`config.mk`:
```
export PLATFORM = ihp-sg13g2
export DESIGN_NAME = run_sequencer
export DESIGN_NICKNAME = d
export VERILOG_FILES = /design/src/rtl/run_seq_pkg.sv /design/src/rtl/dmem_port_mux.sv /design/src/rtl/run_sequencer.sv
export SDC_FILE = /design/constraint.sdc
export NUM_CORES = 1
export LEC_CHECK = 0
export BUFFER_PORTS_ARGS = -buffer_cell sg13g2_buf_2
export CAP_MARGIN = 20
export CORE_MARGIN = 22
export CORE_UTILIZATION = 50
export DETAILED_ROUTE_END_ITERATION = 10
export HOLD_SLACK_MARGIN = 0.03
export PLACE_DENSITY = 0.88
export SYNTH_ARGS = -nofsm -noshare
export SYNTH_HDL_FRONTEND = slang
export SYNTH_SLANG_ARGS = --single-unit
```
`constraint.sdc`:
```
create_clock -name clk -period 1.9 [get_ports clk]
set_input_delay 0.19 -clock clk [delete_from_list [all_inputs] [get_ports clk]]
set_output_delay 0.19 -clock clk [all_outputs]
set_load 0.01 [all_outputs]
```
`src/rtl/run_seq_pkg.sv`:
```
// Shared types and defaults for the run sequencer and its DMem port mux.
// The state encoding is 2 bits; the host owns the DMem port in IDLE and DONE.
package run_seq_pkg;

  typedef enum logic [1:0] {
    IDLE = 2'd0,
    ARM  = 2'd1,
    RUN  = 2'd2,
    DONE = 2'd3
  } state_t;

  localparam int DONE_PC_DEFAULT    = 200;
  localparam int MAX_CYCLES_DEFAULT = 4096;
  localparam int CNT_W              = 16;

  function automatic logic is_host_side(input state_t s);
    return (s == IDLE) || (s == DONE);
  endfunction

endpackage

```
`src/rtl/dmem_port_mux.sv`:
```
// Single DMem port arbitration between the core and the host port, plus the
// registered host read-data path.
module dmem_port_mux
  import run_seq_pkg::*;
#(
  parameter int AW = 8,
  parameter int DW = 8
) (
  input  logic          clk,
  input  logic          reset,
  input  logic [1:0]    state,
  input  logic          core_en,
  input  logic          start,
  input  logic          abort,
  input  logic          core_wen,
  input  logic [AW-1:0] core_addr,
  input  logic [DW-1:0] core_wdat,
  input  logic          host_req,
  input  logic          host_we,
  input  logic [AW-1:0] host_addr,
  input  logic [DW-1:0] host_wdat,
  output logic          host_gnt,
  output logic          host_rvalid,
  output logic [DW-1:0] host_rdat,
  output logic          mem_wen,
  output logic [AW-1:0] mem_addr,
  output logic [DW-1:0] mem_wdat,
  input  logic [DW-1:0] mem_rdat
);

  logic host_side;
  logic gnt;
  logic rd_gnt;

  // A start or abort in the same cycle takes priority; the host simply retries.
  always_comb begin
    host_side = is_host_side(state_t'(state));
    gnt       = host_side & host_req & ~start & ~abort;
    rd_gnt    = gnt & ~host_we;
    if (host_side) begin
      mem_wen  = gnt & host_we;
      mem_addr = host_addr;
      mem_wdat = host_wdat;
    end else begin
      mem_wen  = core_wen & core_en;
      mem_addr = core_addr;
      mem_wdat = core_wdat;
    end
  end

  assign host_gnt = gnt;

  always_ff @(posedge clk or negedge reset) begin
    if (!reset) begin
      host_rvalid <= 1'b0;
      host_rdat   <= '0;
    end else begin
      host_rvalid <= rd_gnt & ~abort;
      if (rd_gnt) begin
        host_rdat <= mem_rdat;
      end
    end
  end

endmodule

```
`src/rtl/run_sequencer.sv`:
```
// Run controller for the 9-bit core: owns core reset/enable, sequences
// load -> run -> done with a PC-limit finish and a cycle watchdog.
module run_sequencer
  import run_seq_pkg::*;
#(
  parameter int PC_W       = 12,
  parameter int AW         = 8,
  parameter int DW         = 8,
  parameter int DONE_PC    = DONE_PC_DEFAULT,
  parameter int MAX_CYCLES = MAX_CYCLES_DEFAULT
) (
  input  logic             clk,
  input  logic             reset,
  input  logic             start,
  input  logic             abort,
  input  logic [PC_W-1:0]  pc,
  output logic             core_rst_n,
  output logic             core_en,
  input  logic             core_wen,
  input  logic [AW-1:0]    core_addr,
  input  logic [DW-1:0]    core_wdat,
  input  logic             host_req,
  input  logic             host_we,
  input  logic [AW-1:0]    host_addr,
  input  logic [DW-1:0]    host_wdat,
  output logic             host_gnt,
  output logic             host_rvalid,
  output logic [DW-1:0]    host_rdat,
  output logic             mem_wen,
  output logic [AW-1:0]    mem_addr,
  output logic [DW-1:0]    mem_wdat,
  input  logic [DW-1:0]    mem_rdat,
  output logic             busy,
  output logic             done,
  output logic             timeout,
  output logic [CNT_W-1:0] cycle_cnt
);

  localparam logic [PC_W-1:0]  PC_LIMIT = PC_W'(DONE_PC);
  localparam logic [CNT_W-1:0] WD_LAST  = CNT_W'(MAX_CYCLES - 1);

  function automatic logic [CNT_W-1:0] sat_inc(input logic [CNT_W-1:0] v);
    return (v == '1) ? v : v + 1'b1;
  endfunction

  state_t           state;
  state_t           state_nx;
  logic             pc_past_end;
  logic             wd_hit;
  logic             core_rst_n_nx;
  logic             core_en_nx;
  logic             busy_nx;
  logic             done_nx;
  logic             timeout_nx;
  logic [CNT_W-1:0] cycle_cnt_nx;

  always_comb begin
    pc_past_end  = (pc > PC_LIMIT);
    wd_hit       = (cycle_cnt == WD_LAST);
    state_nx     = state;
    timeout_nx   = timeout;
    cycle_cnt_nx = cycle_cnt;

    case (state)
      IDLE: if (start) state_nx = ARM;
      ARM:  state_nx = RUN;
      RUN: begin
        cycle_cnt_nx = sat_inc(cycle_cnt);
        // PC completion is judged first so a same-cycle watchdog hit is not a timeout.
        if (pc_past_end) begin
          state_nx = DONE;
        end else if (wd_hit) begin
          state_nx   = DONE;
          timeout_nx = 1'b1;
        end
      end
      DONE: if (start) state_nx = ARM;
      default: state_nx = IDLE;
    endcase

    if (abort) begin
      state_nx   = IDLE;
      timeout_nx = 1'b0;
    end

    // Entering ARM wipes the previous run's statistics so they read clear during ARM.
    if (state_nx == ARM) begin
      cycle_cnt_nx = '0;
      timeout_nx   = 1'b0;
    end

    core_rst_n_nx = (state_nx == RUN) || (state_nx == DONE);
    core_en_nx    = (state_nx == RUN);
    busy_nx       = (state_nx == ARM) || (state_nx == RUN);
    done_nx       = (state_nx == DONE);
  end

  always_ff @(posedge clk or negedge reset) begin
    if (!reset) begin
      state      <= IDLE;
      core_rst_n <= 1'b0;
      core_en    <= 1'b0;
      busy       <= 1'b0;
      done       <= 1'b0;
      timeout    <= 1'b0;
      cycle_cnt  <= '0;
    end else begin
      state      <= state_nx;
      core_rst_n <= core_rst_n_nx;
      core_en    <= core_en_nx;
      busy       <= busy_nx;
      done       <= done_nx;
      timeout    <= timeout_nx;
      cycle_cnt  <= cycle_cnt_nx;
    end
  end

  dmem_port_mux #(
    .AW(AW),
    .DW(DW)
  ) u_mux (
    .clk        (clk),
    .reset      (reset),
    .state      (state),
    .core_en    (core_en),
    .start      (start),
    .abort      (abort),
    .core_wen   (core_wen),
    .core_addr  (core_addr),
    .core_wdat  (core_wdat),
    .host_req   (host_req),
    .host_we    (host_we),
    .host_addr  (host_addr),
    .host_wdat  (host_wdat),
    .host_gnt   (host_gnt),
    .host_rvalid(host_rvalid),
    .host_rdat  (host_rdat),
    .mem_wen    (mem_wen),
    .mem_addr   (mem_addr),
    .mem_wdat   (mem_wdat),
    .mem_rdat   (mem_rdat)
  );

endmodule
```
==> results.txt, run 1 <==
* Critical path's largest stage delay: 0.39 ns
- The flow ran to the end, and the final reports show no timing, DRC or antenna violations.
- For the worst setup path, the data required time is 2.00 ns.
* Number of H-tree levels: 3
- Inserted Clock Buffers: 9
- Vertical die dimension: 123.1 um
- Detail-routed via count per cell: 5.768
- Global routing used 7.436% of the available tracks across all layers.
- In this run the power density over the cells is 394.5 nW/um^2.
* Post-CTS sizing: 0
- Setup repair after global routing left no endpoint under its margin.
* Mapped Avg Cell Area: 17.77 sq um
* Global routing Metal4 resource utilization: 0%
- The top cell type by area accounts for 48.55% of the synthesized area.
- The congestion estimate from routability-driven global placement came to 0.5734.
- Yosys warning count: 1
- The final max-slew violation count is 0.
- Total DRC errors in the routed layout: 0
* Wire length on Metal2: 5116 um
* Number of synthesized register bits: 31
* Diodes inserted: 0
- Of the cells placed in the final design, the portion with a size suffix greater than 1 is 39.06%.
- Wire segments on Metal3 add up to 3016 um in the final route.
- Across the VDD grid, the largest voltage drop is 1992 uV.
* Core footprint: 5951 sq um
- Delay-heaviest family, CP: simple AND/OR/NAND/NOR gates
* Top Ports: 107
* Metal4 wire length: 188 um
- The global routing stage identified its most utilized layer as Metal2.
- Hold buffer count at cts: 0
- The via count of the first global-routing pass came to 1612.
* Horizontal die dimension: 123.1 um
* # Post-CTS Setup Buffers: 0
* Initial antenna violation count: 0
* Period utilisation layout: 76.68%
- Worst Clk Skew: 0.003046 ns
- By startpoint and endpoint, the worst setup path is classified as flop to flop.
- The signal on the critical path passes through buf_1, nand3b_1, nor4_1, and4_1, a21oi_1, mux2_1.
- The worst setup path is captured at a flop.
* Maximum fanout along the worst path: 6
- Initial Utilization: 52.56%
- Maximum count of clock buffers along a single path: 2
- Cell area after synthesis: 3128 sq um
- Total gr overflow: 0
* Total leakage power: 133.5 nW
- The first global-routing pass estimated 12170 um of wire.
* Total buffers and inverters traversed by the critical path: 1
- The worst setup path is launched from a flop.
* Max cap viols: 0
- Count of filler cells inserted in the layout: 285
- Cell taking the most area after synthesis: sg13g2_dfrbpq_1
- The most used flip-flop cell after synthesis is sg13g2_dfrbpq_1.
- Library cell with the highest instance count after synthesis: sg13g2_dfrbpq_1
* Synth Net Count: 235
* Area of the die: 15150 sq um
- Number of nets in the final layout: 357
* Area of all placed cells without fillers: 4257 sq um
- Dividing the detail-routed wire length by the instance count gives 28.11 um.
- Entering global routing, the biggest net connects 9 pins.
- Max transition margin: 82.96%
* Slowest cell on the critical path: sg13g2_nor4_1
* Maximum operating frequency: 686.4 MHz
- The commonest cells after synthesis are sg13g2_dfrbpq_1 (31), sg13g2_mux2_1 (26), sg13g2_nand3_1 (14).
- After clock tree synthesis, the clock-pin slew on the worst setup and hold paths is 0.04 ns.
- During tapcell insertion the tool placed 0 well taps.
- For the worst setup path, the data arrival time is 1.56 ns.
- Rows: 20
- The tree is rooted in a sg13g2_buf_4.
- Number of DRC violations after detailed-routing iteration 0: 122
- Adding up every negative setup slack in the final design gives 0 ns.
* Insertion delay to the later sink of the worst-skew pair: 0.21 ns
- Sequential elements use 48.55% of the synthesized area.
* Metal3 track demand over resource in global routing: 9.984%
- After detailed routing, the total wire length is 8350 um.
* Initial DRT Pass Iterations: 4
- Setup violations remaining at the end of the flow were counted as 0.
- The synthesized netlist contains 27 unique library cells.
* Number of routed nets with antenna violations: 0
* Top area cells in the synthesized netlist: sg13g2_dfrbpq_1 (49%), sg13g2_mux2_1 (15%), sg13g2_nand3_1 (4.1%)
- In this run the cell area measured after placement is 4121 sq um.
- CTS sink cnt: 31
- Synth-to-Final Area Change: 36.08%
- The hold violation count in the final report was 0.
- DP Wirelength: 7114 um
- Buffers on Ports: 106
- The routed layout has 1713 vias.
- For this run, global-route usage on Metal2 was measured as 21.21%.
- TritonCTS clock tree: built
* Max-fanout violation count: 0
- For the pin with the worst max-slew slack, the measured transition is 0.4271 ns.
- Cell count after synthesis: 176
- The worst path in the final design needs a cycle of 1.457 ns, including I/O delays and setup.
* Total Power Consumption: 1.679 mW
- In this run the worst hold path is classified as primary input to flop.
## area by class of cell
type                       count  area (sq um)  area share [%]
clock buffer                   9         130.6           3.069
clock inverter                 1         5.443          0.1279
inverter                       8         43.55           1.023
multi-input combinational    132          1524           35.81
sequential                    31          1519           35.68
timing repair buffer         116          1034           24.30
## flip-flops by register name, summed over array words and instances, names as in the netlist
signal	flops
state	2
u_mux.host_rvalid	1
timeout	1
cycle_cnt	16
u_mux.host_rdat	8
busy	1
done	1
core_en	1
## through the flow
step,util [%],cells,hold slack (ns),setup WS (ns)
after floorplan,-,176,0.2459,0.6157
after global placement,69.24,287,0.2764,0.5117
after detailed placement,69.24,287,0.2775,0.4630
after CTS,71.52,297,0.1284,0.4495
after global routing,71.52,297,0.1181,0.3237
final,71.52,297,0.1378,0.4430
## final timing paths
kind	from	slack, ns	depth (start not counted)	endpoint
max in group asynchronous	reset	1.17	3	state[0]
min in group asynchronous	reset	0.16	1	cycle_cnt[2]
max reg2reg	state[1]	0.44	6	cycle_cnt[14]
min reg2reg	timeout	0.29	2	timeout
max	state[1]	0.44	6	cycle_cnt[14]
min	abort	0.14	2	timeout
## layout by cell type (no fill, tap or decap), drive strengths merged, types with 3 or more instances in the layout
cell type	count
a21o	7
nor2b	4
nor4	3
dfrbpq	31
and3	5
nand3	14
and2	5
nand4	4
nor2	7
nand2	11
nor3	6
inv	9
xor2	4
buf	125
nand2b	7
mux2	26
a21oi	9
o21ai	9
## layer usage
layer / part of all wire, % / vias to the layer above
Metal2: 61 / 767
Metal4: 2.3 / 4
Metal3: 36 / 46
Metal1: - / 896
Metal5: 0.35 / -
## where the power goes
group | internal (mW) | total, mW | switching, mW
registers | 0.986 | 1.02 | 0.0378
logic | 0.190 | 0.339 | 0.150
clock network | 0.174 | 0.316 | 0.142
## worst register-to-register path, stage by stage (launching register included)
cell	delay [ns]
sg13g2_dfrbpq_1	0.21
sg13g2_buf_1	0.15
sg13g2_nand3b_1	0.12
sg13g2_nor4_1	0.39
sg13g2_and4_1	0.28
sg13g2_a21oi_1	0.08
sg13g2_mux2_1	0.12
## logic make-up after synthesis
kind of cell,after synthesis,share of synthesized area [%]
and+or+nand+nor,74,22.33
DFF,31,48.55
AOI/OAI and AO/OA,26,8.527
muxes,26,15.08
buffers and inverters,13,2.726
xor gates and xnor gates,6,2.784
Power figures use the tool's default switching activity.
==> inputs of run 2 (changes only) <==
CORE_UTILIZATION = 46   (was 50)
PLACE_DENSITY = 0.81   (was 0.88)
clock period = 1.5 ns   (was 1.9 ns; I/O delays follow)
==> results.txt, run 2 (synthesized netlist as in run 1, its figures left out) <==
- The clock edge transition at the registers on the reported setup and hold paths was 0.04 ns (about the same).
- The switching power came to 0.4241 mW (+29%).
- The final core area utilization was 66.00% (-5.5 points).
- Top Ports: 107 (unchanged)
- Part of the power in combinational logic: 20.4% (+0.2 points)
- Switching power as a share of total power: 19.82% (+0.21 points)
* Reg power frac: 60.7% (-0.3 points)
- Rows: 21 (+5.0%)
- Maximum fanout along the worst path: 7 (+1)
* Number of H-tree levels: 3 (unchanged)
- Hold Path Depth: 2 (unchanged)
- Worst min path class: primary input to flop
- The worst setup path is captured at an output port.
- The number of flip-flops under the largest register name was 16 (unchanged).
* Path type of the worst setup path: flop to output port
- The wire length of the first global-routing pass came to 12300 um (+1.1%).
- Wire length after detailed routing: 8300 um (-0.60%)
- The total internal power was 1.715 mW (+27%).
* Wire per inst: 27.48 um (-2.2%)
* Area of the die: 15990 sq um (+5.5%)
* Post-route minimum period: 1.371 ns
- TritonCTS built the clock tree.
- The multi-input logic area came to 1524 sq um (unchanged).
- Leaving out fill and tap cells, the most frequent cells in the layout are sg13g2_buf_2 (110), sg13g2_dfrbpq_1 (31), sg13g2_mux2_1 (26), sg13g2_nand3_1 (14).
- The maximum clock skew at final layout came to 0.005937 ns (+0.002891 ns).
* Tightest Pin Transition: 0.3004 ns (-0.1268 ns)
- The count of TritonRoute iterations in the first routing pass came to 4 (unchanged).
- Buffers on Ports: 106 (unchanged)
* Max-fanout violation count: 0 (unchanged)
- The number of diodes was 0 (unchanged).
- Largest registers ranked by flip-flop count: cycle_cnt: 16 flops, u_mux.host_rdat: 8 flops, state: 2 flops
- CTS placed an instance of sg13g2_buf_4 at the clock tree root.
- Horizontal die dimension: 126.5 um (+2.7%)
* Startpoint types: flop
- Arrival time at the worst endpoint: 1.22 ns (-0.34 ns)
- The cell count of the worst reg-to-reg path came to 7 (+1).
- Number of routed nets with antenna violations: 0 (unchanged)
- Initial Utilization: 48.01% (-4.6 points)
- Tap Cells: 0 (unchanged)
* Overall global routing resource usage: 7.219% (-0.22 points)
- The endpoint required time on the critical path came to 1.35 ns (-0.65 ns).
* Fraction of final layout cells sized beyond drive strength 1: 39.74% (+0.68 points)
* Setup TNS after final layout: 0 ns (unchanged)
* Count of filler cells inserted in the layout: 329 (+15%)
* Max transition margin: 88.02% (+5.1 points)
- More flip-flops sit in one register than any other, and that register is cycle_cnt.
- The height of the chip is 126.5 um (+2.7%).
* Synth-to-Final Area Change: 37.47%
- Total leakage power: 167.1 nW (+25%)
- Relative contribution of the clock network to total power: 18.9% (about the same)
* Largest net degree at the start of global routing: 9 (unchanged)
* Insertion delay to the later sink of the worst-skew pair: 0.22 ns (about the same)
* Total count of max-transition violations in the final report: 0 (unchanged)
* Total area of sequential cells: 1519 sq um (unchanged)
- Final weighted congestion in routability-driven placement: 0.5814 (+1.4%)
* Number of DRC violations after detailed-routing iteration 0: 75 (-39%)
- Via count of the first global-routing pass: 1714 (+6.3%)
- Total gr overflow: 0 (unchanged)
- Result of the run: finished, final reports clean
- The worst ir drop on vdd was 5297 uV (+170%).
- Max cap viols: 0 (unchanged)
* Maximum count of clock buffers along a single path: 2 (unchanged)
* Maximum operating frequency: 729.6 MHz
* Leading cell type in the layout, fill and taps excluded: sg13g2_buf_2
- The number of nets in the finished design was 362 (+1.4%).
* Final hold violation count: 0 (unchanged)
* Total setup violations reported at the end of the flow: 0 (unchanged)
* Total DRC errors in the routed layout: 0 (unchanged)
- The total number of vias was 1678 (-2.0%).
- RSZ-0062 raised after global routing: no
* Inserted Clock Buffers: 9 (unchanged)
- Power density over the cells: 497.5 nW/um^2 (+26%)
- CTS sink cnt: 31 (unchanged)
- The worst path uses 91.37% of the clock period.
- The hold buffer count at CTS is 0 (unchanged).
- The initial antenna violation count is 0 (unchanged).
* DP Wirelength: 7081 um (-0.47%)
- Detail-routed via count per cell: 5.556 (-3.7%)
- Core footprint: 6516 sq um (+9.5%)
## run 2: cell types whose count changed in the layout (fill, tap and decap cells not counted)
cell	delta
sg13g2_buf_2	+4
sg13g2_buf_1	+1
## run 2: final timing paths
kind,slack (ns),startpoint,end
max in group asynchronous,0.91,reset,u_mux.host_rdat[7]
min in group asynchronous,0.15,reset,cycle_cnt[7]
worst max-delay path,0.13,state[0],mem_addr[4]
worst min-delay path,0.10,abort,state[0]
worst max register to register,0.13,cycle_cnt[3],cycle_cnt[7]
worst min register to register,0.29,timeout,timeout
## run 2: per-layer routing
| metal | up-vias | wire [um] | track usage, % |
|---|---|---|---|
| Metal1 | 905 | - | - |
| Metal4 | 0 | 111 | 0 |
| Metal2 | 750 | 4775 | 19.05 |
| Metal3 | 23 | 3413 | 10.86 |
| Metal5 | - | 0 | 0 |
## run 2: power groups by stage
| stage | clock, mW | combinational (mW) | sequential [mW] |
|---|---|---|---|
| final | 0.404 | 0.437 | 1.30 |
| after global routing | 0.446 | 0.473 | 1.30 |
| after CTS | 0.419 | 0.439 | 1.30 |
| after detailed placement | 0 | 0.435 | 1.31 |
| after global placement | 0 | 0.428 | 1.31 |
| after floorplan | 0 | 0.194 | 1.32 |
## run 2: timing repair
action                     in CTS  in global routing
pin swaps                       0                  1
setup endpoints to repair       1                 10
setup buffers                   0                  1
gates cloned                    0                  0
gates resized for setup         1                  1
## run 2: layout make-up
class | count | share of cell area, %
Inverter | 8 | 1.013
Clock inverter | 1 | 0.1266
Multi-Input combinational cell | 132 | 35.44
Clock buffer | 9 | 3.038
Sequential cell | 31 | 35.32
Timing Repair Buffer | 121 | 25.06
## run 2: critical path, cell delays in order (launching register included)
cell	delay [ns]
sg13g2_dfrbpq_1	0.24
sg13g2_xnor2_1	0.16
sg13g2_buf_2	0.17
sg13g2_buf_2	0.16
sg13g2_mux2_1	0.19
sg13g2_buf_2	0.09
## run 2: metrics by stage
stage | power (mW) | hold slack [ns] | setup slack (ns) | instances | instance area (sq um)
global route | 2.224 | 0.08349 | 0.01877 | 302 | 4300
CTS | 2.155 | 0.08571 | 0.05870 | 301 | 4289
detailed placement | 1.745 | 0.2802 | 0.1217 | 291 | 4151
floorplan | 1.516 | 0.2059 | 0.2157 | 176 | 3128
finish | 2.139 | 0.1001 | 0.1294 | 302 | 4300
global placement | 1.734 | 0.2785 | 0.1782 | 291 | 4151
==> inputs of run 3 (changes only) <==
CORE_MARGIN = 25   (was 22)
SETUP_SLACK_MARGIN = 0.5   (was unset)
==> results.txt, run 3 (synthesized netlist as in run 1, its figures left out) <==
- Result of the run: finished, final reports clean
* Wire per inst: 26.42 um (-3.9%)
- The delay of the slowest cell on the worst path was 0.24 ns (about the same).
- The height of the chip is 132.5 um (+4.7%).
- Part of the power in combinational logic: 23.0% (+2.6 points)
- The number of buffers added by the clock tree synthesis step is 9 (unchanged).
- Relative contribution of the clock network to total power: 20.6% (+1.7 points)
- The register share of total power came to 56.4% (-4.3 points).
* Setup TNS after final layout: 0 ns (unchanged)
- The initial antenna violation count is 0 (unchanged).
- Element type at the critical path end: flop
- DP Area: 4164 sq um (+0.31%)
* Number of flip-flops in the largest register: 16 (unchanged)
- Delay-heaviest family, CP: simple AND/OR/NAND/NOR gates
* Horizontal die dimension: 132.5 um (+4.7%)
- Number of nets in the final layout: 396 (+9.4%)
- The die area is 17550 sq um (+9.7%).
- Share of the core filled with cells: 73.70% (+7.7 points)
* Total gr overflow: 0 (unchanged)
- In this run the critical register-to-register path is launched from cycle_cnt[6].
- TritonCTS built the clock tree.
* Hold endpoint: state[0]
- Worst Clk Skew: 0.005869 ns (-0.00006812 ns)
* Final weighted congestion in routability-driven placement: 0.6367 (+9.5%)
* Top register by number of flip-flops: cycle_cnt
* Number of routed nets with antenna violations: 0 (unchanged)
- The global-route usage over all layers is 6.759% (-0.46 points).
- Maximum operating frequency: 834.3 MHz (+14%)
- Number of H-tree levels: 3 (unchanged)
* Rows: 21 (unchanged)
* Fraction of final layout cells sized beyond drive strength 1: 43.27% (+3.5 points)
- Metal4 wire length: 187 um (+68%)
* Number of DRC violations after detailed-routing iteration 0: 80 (+6.7%)
- Hold Path Depth: 2 (unchanged)
- The vias per cell is 5.398 (-2.9%).
- The I/O pin count was 107 (unchanged).
- The final critical-path share of the clock period is 79.91% (-11 points).
* Total count of max-transition violations in the final report: 0 (unchanged)
- Insertion delay to the later sink of the worst-skew pair: 0.22 ns (about the same)
- Final hold violation count: 0 (unchanged)
* Metal3 wire length: 3872 um (+13%)
* Area of all placed cells without fillers: 4774 sq um (+11%)
* Total Power Consumption: 2.294 mW (+7.2%)
- Total leakage power: 144.3 nW (-14%)
- Leaving out fill and tap cells, the most frequent cells in the layout are sg13g2_buf_2 (113), sg13g2_buf_1 (42), sg13g2_mux2_1 (26), sg13g2_dfrbpq_1 (20), sg13g2_nand3_1 (14).
- Setup repair after global routing could not meet its margin everywhere.
* Switch Pwr: 0.4602 mW (+8.5%)
- Power density over the cells: 480.5 nW/um^2 (-3.4%)
- Maximum fanout along the worst path: 5 (-2)
- Terminus of the critical flop-to-flop path: cycle_cnt[7]
- The worst relative slew slack was 90.37% (+2.3 points).
* Max-fanout violation count: 0 (unchanged)
* Tap Cells: 0 (unchanged)
- The highest metal layer carrying signal wires in the routed design is Metal5.
- The count of buffering cells on the critical path with inverters included was 1 (-2).
- Wire length after detailed routing: 9035 um (+8.9%)
- Largest net degree at the start of global routing: 9 (unchanged)
* Cell-by-cell trace of the critical path: nand4_1, or4_1, o21ai_1, buf_2, mux2_1, a21o_1
* Core footprint: 6477 sq um (-0.58%)
* Total setup violations reported at the end of the flow: 0 (unchanged)
* Startpoint types: flop
- Worst min path class: primary input to flop
* Leading cell type in the layout, fill and taps excluded: sg13g2_buf_2
- The cell count of the worst reg-to-reg path was 6 (-1).
- The number of diodes is 0 (unchanged).
* Final cell count without fillers: 342 (+13%)
* Initial Utilization: 48.29% (+0.28 points)
- CTS placed an instance of sg13g2_buf_4 at the clock tree root.
- The routed length on Metal2 is 4969 um (+4.1%).
- Compared with the post-synthesis result, the final layout area differs by 52.61%.
- Worst setup slack after layout: 0.3013 ns (+0.1719 ns)
* Tightest Pin Transition: 0.2415 ns (-0.05882 ns)
- The number of remaining DRC errors is 0 (unchanged).
- The largest registers in the layout are cycle_cnt: 16 flops, u_mux.host_rdat: 8 flops, state: 2 flops.
- First-pass GRT wire length: 12820 um (+4.2%)
* Setup slack after placement: 0.1439 ns (+0.02219 ns)
- Slowest cell on the critical path: sg13g2_or4_1
* Smallest hold slack: 0.09940 ns (-0.0006926 ns)
- The critical path arrival was 1.31 ns (+0.09 ns).
* Buffers on Ports: 106 (unchanged)
* Via count of the first global-routing pass: 1754 (+2.3%)
- Total via count in the routed design: 1846 (+10%)
* Switching power as a share of total power: 20.07% (+0.24 points)
* CTS sink cnt: 31 (unchanged)
- The internal reg-to-reg setup slack came to 0.30 ns (+0.17 ns).
- Post-route minimum period: 1.199 ns (-0.1719 ns)
- The count of fill cells added during filler insertion came to 294 (-11%).
- The endpoint required time on the critical path was 1.61 ns (+0.26 ns).
- The detailed placement HPWL came to 7015 um (-0.93%).
- Worst hold start: abort
* Max cap viols: 0 (unchanged)
- Internal Power: 1.833 mW (+6.9%)
- Initial DRT Pass Iterations: 6 (+2)
- Path type of the worst setup path: flop to flop
- The clock edge transition at the registers on the reported setup and hold paths was 0.04 ns (about the same).
- The maximum buffer depth of the clock tree came to 2 (unchanged).
- Peak ir drop on the vdd network: 4645 uV (-12%)
- The number of instances in the placed design came to 291 (unchanged).
[run 3: cell count changes in the layout (fill, tap and decap cells not counted), moves of 3 or more]
cell,delta
sg13g2_buf_1,+31
sg13g2_dfrbpq_2,+11
sg13g2_buf_2,+3
sg13g2_dfrbpq_1,-11
sg13g2_a21oi_1,-3
sg13g2_a21oi_2,+3
[run 3: layout make-up]
type | instances | area (sq um) | share of cell area (%)
clock buffer | 15 | 174.2 | 3.649
clock inverter | 1 | 5.443 | 0.1140
inverter | 8 | 43.55 | 0.9122
multi-input combinational | 132 | 1559 | 32.65
sequential | 31 | 1539 | 32.23
timing repair buffer | 155 | 1453 | 30.44
[run 3: worst max-delay path by stage]
stage,from,endpoint,slack (ns),cells after the start
floorplan,cycle_cnt[3],cycle_cnt[1],0.25,6
global placement,cycle_cnt[3],cycle_cnt[7],0.19,5
detailed placement,cycle_cnt[3],cycle_cnt[7],0.14,5
CTS,state[0],mem_addr[1],0.34,5
global route,cycle_cnt[6],cycle_cnt[12],0.24,8
finish,cycle_cnt[6],cycle_cnt[7],0.30,6
[run 3: power groups by stage]
| stage | registers [mW] | clock network, mW | logic [mW] |
|---|---|---|---|
| 2_1_floorplan | 1.33 | 0 | 0.200 |
| 3_3_place_gp | 1.31 | 0 | 0.429 |
| 3_5_place_dp | 1.31 | 0 | 0.435 |
| 4_1_cts | 1.30 | 0.481 | 0.494 |
| 5_1_grt | 1.30 | 0.513 | 0.569 |
| 6_report | 1.29 | 0.473 | 0.527 |
[run 3: repair_timing]
item,4_1_cts,5_1_grt
endpoints found under the setup margin,48,48
setup buffers,26,9
hold endpoints to repair,0,0
pin swaps,18,3
gates cloned,0,0
resized for setup,29,4
hold buffers,0,0
[run 3: routing by layer]
metal,up-vias,track usage (%)
Metal5,-,0
Metal2,808,17.20
Metal4,2,0
Metal1,980,-
Metal3,56,10.59
